===== src/rtl/fast_square_freq_stepper_if.sv =====
// Frequency-step request and synthesizer serial-bus signals between the sweep
// controller side (master) and the stepper (slave).
interface fast_square_freq_stepper_if;
  logic        freq_step;
  logic        freq_step_reset;
  logic [15:0] n_word;
  logic        busy;
  logic        overrun;
  logic        syn_data;
  logic        syn_clk;
  logic        syn_le;

  modport master (
    output freq_step, freq_step_reset,
    input  n_word, busy, overrun, syn_data, syn_clk, syn_le
  );

  modport slave (
    input  freq_step, freq_step_reset,
    output n_word, busy, overrun, syn_data, syn_clk, syn_le
  );
endinterface


===== src/rtl/fast_square_freq_stepper.sv =====
// Turns freq_step edges into PLL N-divider updates and shifts each 24-bit
// {N, address} word MSB first into the synthesizer, ending with a latch pulse.
module fast_square_freq_stepper #(
  parameter logic [15:0] N_START  = 16'd100,
  parameter logic [15:0] N_STEP   = 16'd4,
  parameter logic [15:0] N_MAX    = 16'd244,
  parameter logic [7:0]  REG_ADDR = 8'h01,
  parameter int          CLK_DIV  = 4
) (
  input logic                        clock,
  input logic                        reset,
  fast_square_freq_stepper_if.slave  bus
);

  localparam logic [7:0] DIV_LAST = 8'(CLK_DIV - 1);
  localparam logic [4:0] BIT_LAST = 5'd23;

  typedef enum logic [2:0] {IDLE, LOAD, CLK_LO, CLK_HI, LATCH} state_t;

  state_t      state;
  logic        step_d;
  logic        pending;
  logic        pend_reload;
  logic        kind;
  logic [7:0]  div_cnt;
  logic [4:0]  bit_cnt;
  logic [23:0] sr;
  logic [15:0] n_word;
  logic [15:0] n_next;
  logic        busy;
  logic        overrun;
  logic        syn_data;
  logic        syn_clk;
  logic        syn_le;
  logic        rise;
  logic        div_done;

  // Wrap back to the start value past the last legal N; the sum is kept in
  // 17 bits so a large N_STEP cannot alias below N_MAX.
  function automatic logic [15:0] step_n(input logic [15:0] cur, input logic reload);
    logic [16:0] sum;
    sum = {1'b0, cur} + {1'b0, N_STEP};
    if (reload || (sum > {1'b0, N_MAX}))
      step_n = N_START;
    else
      step_n = sum[15:0];
  endfunction

  assign rise     = bus.freq_step & ~step_d;
  assign div_done = (div_cnt == DIV_LAST);

  always_comb begin
    n_next = step_n(n_word, kind);
  end

  always_ff @(posedge clock or posedge reset) begin
    if (reset) begin
      state       <= IDLE;
      step_d      <= 1'b0;
      pending     <= 1'b0;
      pend_reload <= 1'b0;
      kind        <= 1'b0;
      div_cnt     <= 8'd0;
      bit_cnt     <= 5'd0;
      n_word      <= N_START;
      busy        <= 1'b0;
      overrun     <= 1'b0;
      syn_data    <= 1'b0;
      syn_clk     <= 1'b0;
      syn_le      <= 1'b0;
    end else begin
      step_d <= bus.freq_step;
      case (state)
        IDLE: begin
          // busy is held through this cycle when a queued request follows,
          // so back-to-back transactions show one continuous busy.
          if (rise || pending) begin
            state   <= LOAD;
            pending <= 1'b0;
            kind    <= rise ? bus.freq_step_reset : pend_reload;
            if (rise && pending)
              overrun <= 1'b1;
          end else begin
            busy <= 1'b0;
          end
        end
        LOAD: begin
          n_word   <= n_next;
          busy     <= 1'b1;
          syn_data <= n_next[15];
          bit_cnt  <= 5'd0;
          div_cnt  <= 8'd0;
          state    <= CLK_LO;
        end
        CLK_LO: begin
          if (div_done) begin
            div_cnt <= 8'd0;
            syn_clk <= 1'b1;
            state   <= CLK_HI;
          end else begin
            div_cnt <= div_cnt + 8'd1;
          end
        end
        CLK_HI: begin
          if (div_done) begin
            div_cnt <= 8'd0;
            syn_clk <= 1'b0;
            if (bit_cnt == BIT_LAST) begin
              syn_data <= 1'b0;
              syn_le   <= 1'b1;
              state    <= LATCH;
            end else begin
              syn_data <= sr[22];
              bit_cnt  <= bit_cnt + 5'd1;
              state    <= CLK_LO;
            end
          end else begin
            div_cnt <= div_cnt + 8'd1;
          end
        end
        LATCH: begin
          if (div_done) begin
            div_cnt <= 8'd0;
            syn_le  <= 1'b0;
            state   <= IDLE;
          end else begin
            div_cnt <= div_cnt + 8'd1;
          end
        end
        default: state <= IDLE;
      endcase

      // Requests arriving mid-transaction queue one deep; the newest wins.
      if ((state != IDLE) && rise) begin
        if (pending)
          overrun <= 1'b1;
        pending     <= 1'b1;
        pend_reload <= bus.freq_step_reset;
      end
    end
  end

  // Shift register rotates so every bit is consumed; only sr[22] is ever shown.
  always_ff @(posedge clock) begin
    if (state == LOAD)
      sr <= {n_next, REG_ADDR};
    else if ((state == CLK_HI) && div_done)
      sr <= {sr[22:0], sr[23]};
  end

  assign bus.n_word   = n_word;
  assign bus.busy     = busy;
  assign bus.overrun  = overrun;
  assign bus.syn_data = syn_data;
  assign bus.syn_clk  = syn_clk;
  assign bus.syn_le   = syn_le;

endmodule


===== src/flat_wrapper.sv =====
// flat-port wrapper written by rule: the top's interface ports become plain ports
module fast_square_freq_stepper_flat 
#(
  parameter logic [15:0] N_START  = 16'd100,
  parameter logic [15:0] N_STEP   = 16'd4,
  parameter logic [15:0] N_MAX    = 16'd244,
  parameter logic [7:0]  REG_ADDR = 8'h01,
  parameter int          CLK_DIV  = 4
)
  (clock, reset, bus_freq_step, bus_freq_step_reset, bus_n_word, bus_busy, bus_overrun, bus_syn_data, bus_syn_clk, bus_syn_le);
  fast_square_freq_stepper_if bus_i ();
  input logic clock;
  input logic reset;
  input wire logic [$bits(bus_i.freq_step)-1:0] bus_freq_step;
  input wire logic [$bits(bus_i.freq_step_reset)-1:0] bus_freq_step_reset;
  output wire logic [$bits(bus_i.n_word)-1:0] bus_n_word;
  output wire logic [$bits(bus_i.busy)-1:0] bus_busy;
  output wire logic [$bits(bus_i.overrun)-1:0] bus_overrun;
  output wire logic [$bits(bus_i.syn_data)-1:0] bus_syn_data;
  output wire logic [$bits(bus_i.syn_clk)-1:0] bus_syn_clk;
  output wire logic [$bits(bus_i.syn_le)-1:0] bus_syn_le;
  assign bus_i.freq_step = bus_freq_step;
  assign bus_i.freq_step_reset = bus_freq_step_reset;
  assign bus_n_word = bus_i.n_word;
  assign bus_busy = bus_i.busy;
  assign bus_overrun = bus_i.overrun;
  assign bus_syn_data = bus_i.syn_data;
  assign bus_syn_clk = bus_i.syn_clk;
  assign bus_syn_le = bus_i.syn_le;
  fast_square_freq_stepper #(.N_START(N_START), .N_STEP(N_STEP), .N_MAX(N_MAX), .REG_ADDR(REG_ADDR), .CLK_DIV(CLK_DIV)) u_core (.clock(clock), .reset(reset), .bus(bus_i));
endmodule

===== config.mk =====
export PLATFORM = ihp-sg13g2
export DESIGN_NAME = fast_square_freq_stepper_flat
export DESIGN_NICKNAME = d
export VERILOG_FILES = /design/src/rtl/fast_square_freq_stepper_if.sv /design/src/rtl/fast_square_freq_stepper.sv /design/src/flat_wrapper.sv
export SDC_FILE = /design/constraint.sdc
export NUM_CORES = 1
export LEC_CHECK = 0
export ABC_AREA = 1
export BUFFER_PORTS_ARGS = -buffer_cell sg13g2_buf_2
export CORE_ASPECT_RATIO = 1.1
export CORE_MARGIN = 24
export CORE_UTILIZATION = 43
export CTS_CLUSTER_DIAMETER = 150
export DETAILED_ROUTE_END_ITERATION = 12
export PLACE_DENSITY_LB_ADDON = 0.2
export SLEW_MARGIN = 20
export SYNTH_ARGS = -nofsm -noshare
export SYNTH_HDL_FRONTEND = slang
export SYNTH_SLANG_ARGS = --single-unit

===== constraint.sdc =====
create_clock -name clock -period 0.9 [get_ports clock]
set_input_delay 0.135 -clock clock [delete_from_list [all_inputs] [get_ports clock]]
set_output_delay 0.135 -clock clock [all_outputs]
set_load 0.005 [all_outputs]

==> results.tsv, run 1 <==
metric	value	unit
yosysMostFrequentCell	dfrbpq_1	
critPathMaxFanout	4	
crit_top_cell	buf_2	
fin_nets	482	
cts_buffers	17	
area_growth_syn_to_layout	44.4	%
cap_violations	0	
grt_pass1_vias	2422	
drt_iter0_drc	165	
antenna_cells	0	
core_area	10700	µm²
use_metal3	0.0845	
final.fill_count	526	
grt_setup_unrepaired	true	
via_per_inst	5.02	
finalClockSkew	0.00633	ns
syn_inst	309	
yosys_warnings	1	
clk_pin_slew	0.03	ns
power_density	1430	nW/µm²
slew_viol_final	0	
start_util	0.454	
synthesis.area	4870	µm²
root_buffer	buf_4	
wl_metal2	5370	µm
die_h	160	µm
drc	0	
die_w	149	µm
antenna_found_initial	0	
hpwl	6120	µm
clkLatencyLatePin	0.33	ns
synth_top_cell_area_share	0.574	
grt-ovfl-total	0	
routed-wl-metal4	236	µm
drive_gt1_frac	0.288	
yosys.area.top_type	dfrbpq_1	
grt_busiest_layer	Metal2	
fin_area	7030	µm²
leakage	282	nW
drv_fanout	1	
io_pins	25	
clock_path_buffers	2	
slowest_delay	0.21	ns
use_metal2	0.134	
fmax	957	MHz
vdd_drop_max	9.41	mV
grt_use_metal4	0.000748	
crit_path_end_kind	flip-flop	
status	complete, but fails checks	
crit_arrival	1.25	ns
dieArea	23900	µm²
hold_viol	0	
tap_cells	0	
layout_min_cycle_time	1.04	ns
yosysUniqueCellTypes	28	
gp_congestion	0.448	
startpoint_type	flip-flop	
clock-sinks	57	
routed-wl-metal3	3500	µm
synth.avg_cell_area	15.8	µm²
synthFlopType	dfrbpq_1	
wl	9110	µm
layout_setup_ws	-0.145	ns
ys_ff_latch	57	
place_ws	-0.125	ns
ant_nets	0	
ys_seq_area_frac	0.574	
cp.required	1.11	ns
htreeDepth	4	
synth_area_leaders	dfrbpq_1, o21ai_1, nand2_1, nand3_1, inv_1	
num_vias	2461	
portBuffers	16	
dr.pass1.iters	4	
grt_pass1_wl	14400	µm
tightest_slew	0.238	ns
cts_tree	built	
crit_type	reg -> reg	
fp-row-count	28	
fin_crit_sh	1.16	
placed_cell_area	5780	µm²
ys_top_cells_by_count	dfrbpq_1, inv_1, nand2_1	
power	10.1	mW
grt_max_degree	17	
crit_path_cell_trace	buf_2 > o21ai_1 > nand2_2 > inv_4 > nor4_2 > buf_2 > nor3_2	
violations	max-fanout violations, negative setup slack	
worstHoldPathType	in -> async	
relSlewSlack	0.905	
detail_route.wl_per_cell	18.6	µm
grt_use_total	0.0537	
final-setup-viol-count	54	
cp_slowest_cell	dfrbpq_2	
==> sequential cells by signal (all words and copies together), names as in the netlist, 3 cells and up <==
signal / flops
u_core.bus.n_word: 8
u_core.state: 3
u_core.bit_cnt: 5
u_core.div_cnt: 8
u_core.sr: 24
==> worst max-delay path, delay by kind of cell, from the launching register on <==
| kind | cells | cell delay, ns |
|---|---|---|
| and+or+nand+nor | 3 | 0.32 |
| AOI/OAI and AO/OA | 1 | 0.11 |
| DFF | 1 | 0.21 |
| buffers and inverters | 3 | 0.29 |
==> worst paths after layout <==
kind	start	endpoint	slack, ns	cells after the start
max reg2reg	u_core.state[1]$_DFFE_PP0P_	u_core.div_cnt[4]$_DFFE_PP0P_	-0.14	7
max	u_core.state[1]$_DFFE_PP0P_	u_core.div_cnt[4]$_DFFE_PP0P_	-0.14	7
max in group asynchronous	reset	u_core.bus.n_word[7]$_DFFE_PP0P_	0.53	3
min	reset	u_core.bus.busy$_DFFE_PP0P_	0.07	2
min in group clock	u_core.bus.overrun$_DFF_PP0_	u_core.bus.overrun$_DFF_PP0_	0.29	1
min reg2reg	u_core.bus.overrun$_DFF_PP0_	u_core.bus.overrun$_DFF_PP0_	0.29	1
==> metal layers <==
layer   vias up  share of wire
Metal1     1365              -
Metal5        -              0
Metal3       48           0.38
Metal4        0          0.026
Metal2     1048           0.59
==> layout make-up <==
cell class / instances / area [µm²] / area share
clock buffers: 24 / 443 / 0.0630
clock inverters: 7 / 38.1 / 0.00542
inverters: 43 / 296 / 0.0421
multi-input cells: 191 / 1870 / 0.266
flip-flops and latches: 57 / 2810 / 0.399
tie cells: 32 / 232 / 0.0330
repair buffers: 136 / 1340 / 0.191
==> placed cells by master, fill, tap and decap left out, types with 2 or more instances in the layout <==
cell type / synthesis / final
inv_1: 41 / 36
tielo: 1 / 8
nor3_2: 1 / 9
xnor2_1: 4 / 4
nor2_1: 28 / 13
inv_4: 0 / 7
a21oi_2: 0 / 5
and2_1: 2 / 2
nand4_1: 2 / 2
dfrbpq_2: 0 / 8
buf_4: 0 / 6
nand2_2: 4 / 12
nand2b_1: 4 / 4
buf_8: 0 / 30
nand3b_1: 2 / 2
dlygate4sd3_1: 0 / 2
buf_1: 12 / 84
nand2_1: 39 / 31
inv_2: 2 / 6
tiehi: 1 / 24
nor2_2: 1 / 16
nand3_1: 30 / 30
buf_2: 4 / 38
a21o_1: 2 / 2
o21ai_1: 34 / 34
nor2b_2: 1 / 2
nor2b_1: 5 / 4
a21oi_1: 20 / 15
dfrbpq_1: 57 / 49
==> cells by family (layout without fill, tap and decap cells) <==
kind of cell / count (synthesis) / in the layout / synth area share
other cells: 2 / 32 / 0.00298
buf+inv: 59 / 210 / 0.0742
compound gates: 57 / 57 / 0.108
xor+xnor: 5 / 5 / 0.0149
flops: 57 / 57 / 0.574
mux: 1 / 1 / 0.00373
simple gates: 128 / 128 / 0.223
==> repair_timing <==
action	in CTS	in global routing
gates resized for setup	59	36
hold endpoints to repair	2	0
setup endpoints to repair	52	58
pin swaps	17	10
hold buffers	2	0
setup buffers	28	16
==> stage by stage <==
stage / utilization / std cells / hold WS (ns) / setup TNS (ns)
global route: 0.656 / 490 / 0.0481 / -7.04
global placement: 0.539 / 422 / 0.235 / -3.08
CTS: 0.633 / 482 / 0.0582 / -1.37
finish: 0.656 / 490 / 0.0677 / -3.80
floorplan: - / 339 / 0.167 / -1.64
detailed placement: 0.539 / 422 / 0.236 / -3.65
==> where the power goes <==
part	total (mW)	internal [mW]	switching (mW)
clock	2.24	1.45	0.789
combinational	3.23	1.59	1.64
sequential	4.60	4.34	0.265
total	10.1	7.38	2.69
No activity file was read; power rests on OpenSTA's default activity.
==> run 2, diff against run 1 <==
--- a/config.mk
+++ b/config.mk
@@ -7,7 +7,7 @@
 export LEC_CHECK = 0
 export ABC_AREA = 1
 export BUFFER_PORTS_ARGS = -buffer_cell sg13g2_buf_2
-export CORE_ASPECT_RATIO = 1.1
+export CORE_ASPECT_RATIO = 1.75
 export CORE_MARGIN = 24
 export CORE_UTILIZATION = 43
 export CTS_CLUSTER_DIAMETER = 150
==> results.tsv, run 2 (synthesis gave the netlist of run 1 again) <==
metric	value	unit	change
grt_pass1_wl	14900	µm	was 14400 µm
ant_nets	0		unchanged
final_cell_mix	buf_1, dfrbpq_1, buf_2		unchanged
ff2ff_path_depth	9		was 7
drive_gt1_frac	0.299		was 0.288
grt_setup_unrepaired	true		unchanged
grt_max_degree	17		unchanged
reg_top3	u_core.sr: 24 flops, u_core.bus.n_word: 8 flops, u_core.div_cnt: 8 flops		unchanged
relSlewSlack	0.920		was 0.905
fp-row-count	36		was 28
dieArea	24200	µm²	was 23900 µm²
layout_setup_ws	-0.149	ns	was -0.145 ns
cp.required	1.10	ns	was 1.11 ns
drv_fanout	1		unchanged
fin_nets	476		was 482
violations	max-fanout violations, negative setup slack		unchanged
core_area	10900	µm²	was 10700 µm²
layout_min_cycle_time	1.05	ns	was 1.04 ns
die_h	189	µm	was 160 µm
final-setup-viol-count	48		was 54
routed-wl-metal3	3230	µm	was 3500 µm
crit_path_end_kind	flip-flop		unchanged
hpwl	6620	µm	was 6120 µm
die_w	128	µm	was 149 µm
critPathMaxFanout	5		was 4
tap_cells	0		unchanged
hold_viol	0		unchanged
power_density	1460	nW/µm²	was 1430 nW/µm²
power	10.1	mW	about the same
fin_crit_sh	1.17		was 1.16
slew_viol_final	0		unchanged
antenna_cells	0		unchanged
cts_buffers	17		unchanged
antenna_found_initial	0		unchanged
crit_arrival	1.25	ns	about the same
r2r_start	u_core.state[1]$_DFFE_PP0P_		unchanged
start_util	0.446		was 0.454
wl_metal2	5870	µm	was 5370 µm
gp_congestion	0.465		was 0.448
htreeDepth	4		unchanged
placed_cell_area	5800	µm²	was 5780 µm²
clk_pin_slew	0.03	ns	about the same
fin_area	6930	µm²	was 7030 µm²
cts_tree	built		unchanged
cp_slowest_cell	dfrbpq_2		unchanged
finalClockSkew	0.00450	ns	was 0.00633 ns
slowest_delay	0.22	ns	was 0.21 ns
vdd_drop_max	7.74	mV	was 9.41 mV
routed-wl-metal4	460	µm	was 236 µm
root_buffer	buf_4		unchanged
detail_route.wl_per_cell	19.8	µm	was 18.6 µm
grt_use_total	0.0561		was 0.0537
io_pins	25		unchanged
wl	9590	µm	was 9110 µm
area_growth_syn_to_layout	42.4	%	was 44.4%
worstHoldPathType	in -> async		unchanged
startpoint_type	flip-flop		unchanged
drt_iter0_drc	158		was 165
grt-ovfl-total	0		unchanged
cap_violations	0		unchanged
crit_top_cell	nor2_2		was buf_2
num_vias	2456		was 2461
clock-sinks	57		unchanged
final_common_cell	buf_1		unchanged
leakage	290	nW	was 282 nW
worst-path-buf-inv	4		was 3
tightest_slew	0.200	ns	was 0.238 ns
crit_path_cell_trace	nor2b_2 > buf_2 > buf_2 > nor2_2 > nor2_2 > nor2_2 > buf_8 > buf_1 > o21ai_1		was buf_2 > o21ai_1 > nand2_2 > inv_4 > nor4_2 > buf_2 > nor3_2
grt_pass1_vias	2467		was 2422
drc	0		unchanged
portBuffers	16		unchanged
cp_top_family	buffers and inverters		was simple AND/OR/NAND/NOR gates
fmax	953	MHz	was 957 MHz
crit_path_start	u_core.state[1]$_DFFE_PP0P_		unchanged
dr.pass1.iters	4		unchanged
status	complete, but fails checks		unchanged
crit_cells	9		was 7
via_per_inst	5.06		was 5.02
clock_path_buffers	2		unchanged
largest_reg_flops	24		unchanged
crit_type	reg -> reg		unchanged
top_register	u_core.sr		unchanged
clkLatencyLatePin	0.33	ns	about the same
[run 2: cell count changes in the layout (fill, tap and decap cells not counted), moves of 2 or more]
cell / change
nand2_2: +2
buf_1: -3
buf_4: +4
inv_2: +5
buf_8: -5
inv_4: -2
inv_1: -2
nand2_1: -2
[run 2: final cells by class]
type                            instances  area (µm²)
Fill cell                             578        3980
Sequential cell                        57        2810
Multi-Input combinational cell        191        1880
Timing Repair Buffer                  130        1240
Clock buffer                           25         450
Inverter                               43         281
Tie cell                               32         232
Clock inverter                          7        38.1
[run 2: per-stage QoR]
step	setup TNS, ns	worst slack (ns)	hold slack (ns)	std cells	util
6_report	-3.86	-0.149	0.0714	485	0.636
2_1_floorplan	-1.64	-0.0713	0.167	339	-
3_3_place_gp	-4.16	-0.143	0.233	425	0.532
5_1_grt	-8.22	-0.214	0.0578	485	0.636
4_1_cts	-2.55	-0.0893	0.00670	473	0.603
3_5_place_dp	-4.70	-0.157	0.234	425	0.532
[run 2: path summary, 6_finish.rpt]
path,to,slack [ns]
hold reg to reg,u_core.bus.overrun$_DFF_PP0_,0.28
setup reg to reg,u_core.state[0]$_DFFE_PP0P_,-0.15
max in group asynchronous,u_core.kind$_DFFE_PP0P_,0.61
min in group clock,u_core.step_d$_DFF_PP0_,0.27
setup / recovery,u_core.state[0]$_DFFE_PP0P_,-0.15
hold / removal,u_core.div_cnt[2]$_DFFE_PP0P_,0.07
[run 2: power by group]
| part | internal, mW | total (mW) | switching (mW) |
|---|---|---|---|
| clock network | 1.46 | 2.26 | 0.803 |
| logic | 1.61 | 3.24 | 1.63 |
| registers | 4.34 | 4.60 | 0.261 |
| total | 7.41 | 10.1 | 2.70 |
[run 2: timing repair]
action,CTS,global route
pin swaps,11,24
hold endpoints to repair,1,1
hold buffers,1,1
setup buffers,17,14
gates resized for setup,38,56
endpoints found under the setup margin,54,57
[run 2: layer usage]
| metal | part of all wire | GRT usage |
|---|---|---|
| Metal2 | 0.61 | 0.159 |
| Metal3 | 0.34 | 0.0739 |
| Metal4 | 0.048 | 0 |
| Metal5 | 0.0025 | 0 |
==> run 3, diff against run 2 <==
--- a/config.mk
+++ b/config.mk
@@ -7,12 +7,12 @@
 export LEC_CHECK = 0
 export ABC_AREA = 1
 export BUFFER_PORTS_ARGS = -buffer_cell sg13g2_buf_2
-export CORE_ASPECT_RATIO = 1.75
 export CORE_MARGIN = 24
 export CORE_UTILIZATION = 43
 export CTS_CLUSTER_DIAMETER = 150
 export DETAILED_ROUTE_END_ITERATION = 12
 export PLACE_DENSITY_LB_ADDON = 0.2
+export SETUP_SLACK_MARGIN = 0.1
 export SLEW_MARGIN = 20
 export SYNTH_ARGS = -nofsm -noshare
 export SYNTH_HDL_FRONTEND = slang
==> results.tsv, run 3 (synthesis gave the netlist of run 1 again) <==
metric	value	unit	change
dieArea	23800	µm²	was 24200 µm²
grt_use_total	0.0535		was 0.0561
root_buffer	buf_4		unchanged
cp.required	1.12	ns	was 1.10 ns
grt-ovfl-total	0		unchanged
worst-path-buf-inv	2		was 4
grt_setup_unrepaired	true		unchanged
io_pins	25		unchanged
final.fill_count	541		was 578
cp_top_family	simple AND/OR/NAND/NOR gates		was buffers and inverters
crit_arrival	1.25	ns	about the same
ff2ff_path_depth	8		was 9
tightest_slew	0.194	ns	was 0.200 ns
final_common_cell	buf_1		unchanged
grt_pass1_vias	2466		was 2467
grt_busiest_layer	Metal2		unchanged
hpwl	6120	µm	was 6620 µm
area_growth_syn_to_layout	50.2	%	was 42.4%
final_core_util	0.675		was 0.636
status	complete, but fails checks		unchanged
htreeDepth	4		unchanged
drv_fanout	1		unchanged
tns	-3.20	ns	was -3.86 ns
die_w	154	µm	was 128 µm
grt_max_degree	17		unchanged
clock_path_buffers	2		unchanged
via_per_inst	5.02		was 5.06
r2r_start	u_core.div_cnt[1]$_DFFE_PP0P_		was u_core.state[1]$_DFFE_PP0P_
multi_input_comb_area	1870	µm²	was 1880 µm²
drc	0		unchanged
cp_slowest_cell	dfrbpq_2		unchanged
largest_reg_flops	24		unchanged
portBuffers	16		unchanged
relSlewSlack	0.923		was 0.920
hold_viol	0		unchanged
num_vias	2501		was 2456
clock-sinks	57		unchanged
leakage	276	nW	was 290 nW
use_metal2	0.139		was 0.159
slowest_delay	0.20	ns	was 0.22 ns
dr.pass1.iters	4		unchanged
fmax	970	MHz	was 953 MHz
fin_crit_sh	1.15		was 1.17
final-setup-viol-count	49		was 48
top_register	u_core.sr		unchanged
layout_setup_ws	-0.131	ns	was -0.149 ns
die_h	154	µm	was 189 µm
grt_pass1_wl	14300	µm	was 14900 µm
grt_use_metal4	0.000191		was 0
gp_congestion	0.475		was 0.465
vdd_drop_max	38.6	mV	was 7.74 mV
antenna_found_initial	0		unchanged
clk_pin_slew	0.03	ns	about the same
seqCellArea	2820	µm²	was 2810 µm²
crit_path_end_kind	flip-flop		unchanged
finalClockSkew	0.0111	ns	was 0.00450 ns
tap_cells	0		unchanged
crit_type	reg -> reg		unchanged
use_metal3	0.0812		was 0.0739
crit_path_cell_trace	buf_8 > nand3_1 > nor3_2 > buf_2 > nand3_1 > nand2_1 > nand4_1 > nand2_1		was nor2b_2 > buf_2 > buf_2 > nor2_2 > nor2_2 > nor2_2 > buf_8 > buf_1 > o21ai_1
final_cell_mix	buf_1, dfrbpq_1, buf_2		unchanged
critPathMaxFanout	3		was 5
start_util	0.450		was 0.446
cap_violations	0		unchanged
drive_gt1_frac	0.311		was 0.299
drt_iter0_drc	132		was 158
fp-row-count	27		was 36
slew_viol_final	0		unchanged
numPlacedInstances	425		unchanged
cts_tree	built		unchanged
startpoint_type	flip-flop		unchanged
layout_min_cycle_time	1.03	ns	was 1.05 ns
clkLatencyLatePin	0.34	ns	was 0.33 ns
worstHoldPathType	in -> async		unchanged
r2r-end	u_core.div_cnt[7]$_DFFE_PP0P_		was u_core.state[0]$_DFFE_PP0P_
ant_nets	0		unchanged
reg_top3	u_core.sr: 24 flops, u_core.bus.n_word: 8 flops, u_core.div_cnt: 8 flops		unchanged
antenna_cells	0		unchanged
cts_buffers	17		unchanged
stdcell_count	498		was 485
violations	max-fanout violations, negative setup slack		unchanged
power_density	1400	nW/µm²	was 1460 nW/µm²
core_area	10800	µm²	was 10900 µm²
reg2reg_slack	-0.13	ns	was -0.15 ns
detail_route.wl_per_cell	18.7	µm	was 19.8 µm
fin_nets	490		was 476
wl	9310	µm	was 9590 µm
run 3: changes by cell type in the layout (fill, tap and decap cells not counted), sizes merged:
cell  previous run  this run
buf            153       166
run 3: worst max-delay path by stage:
stage | cells after the start | endpoint | slack [ns] | startpoint
after floorplan | 8 | u_core.sr[21]$_DFFE_PP_ | -0.07 | u_core.div_cnt[4]$_DFFE_PP0P_
after global placement | 7 | u_core.div_cnt[6]$_DFFE_PP0P_ | -0.10 | u_core.div_cnt[0]$_DFFE_PP0P_
after detailed placement | 7 | u_core.div_cnt[6]$_DFFE_PP0P_ | -0.13 | u_core.div_cnt[0]$_DFFE_PP0P_
after CTS | 8 | u_core.div_cnt[7]$_DFFE_PP0P_ | -0.11 | u_core.div_cnt[0]$_DFFE_PP0P_
after global routing | 8 | u_core.div_cnt[7]$_DFFE_PP0P_ | -0.23 | u_core.div_cnt[1]$_DFFE_PP0P_
final | 8 | u_core.div_cnt[7]$_DFFE_PP0P_ | -0.13 | u_core.div_cnt[1]$_DFFE_PP0P_
run 3: what timing repair did:
action | 4_1_cts | 5_1_grt
cloned | 0 | 0
setup buffers | 31 | 9
pin swaps | 28 | 19
hold buffers | 2 | 0
endpoints found under the hold margin | 2 | 0
setup endpoints to repair | 60 | 63
gates resized for setup | 63 | 41
run 3: per-layer routing:
metal / routed length, µm / vias up / share of wire
Metal1: - / 1373 / -
Metal2: 5410 / 1069 / 0.58
Metal3: 3640 / 57 / 0.39
Metal4: 256 / 2 / 0.027
Metal5: 4 / - / 0.00043
run 3: stage by stage:
step	worst slack, ns	area, µm²	hold slack, ns	total power [mW]
floorplan	-0.0713	5270	0.167	6.07
global placement	-0.103	5870	0.232	6.86
detailed placement	-0.128	5870	0.231	6.90
CTS	-0.114	6940	0.0373	9.86
global route	-0.226	7310	0.0139	10.8
finish	-0.131	7310	0.0442	10.3
run 3: final cells by class:
| type | count | share of cell area |
|---|---|---|
| tie cells | 32 | 0.0318 |
| multi-input cells | 191 | 0.256 |
| flip-flops and latches | 57 | 0.385 |
| repair buffers | 144 | 0.219 |
| clock inverters | 7 | 0.00521 |
| inverters | 43 | 0.0427 |
| clock buffers | 24 | 0.0605 |
run 3: report_power, final:
group	internal (mW)	total (mW)	switching, mW
combinational	1.80	3.44	1.64
clock	1.45	2.24	0.787
sequential	4.35	4.59	0.241
total	7.60	10.3	2.67
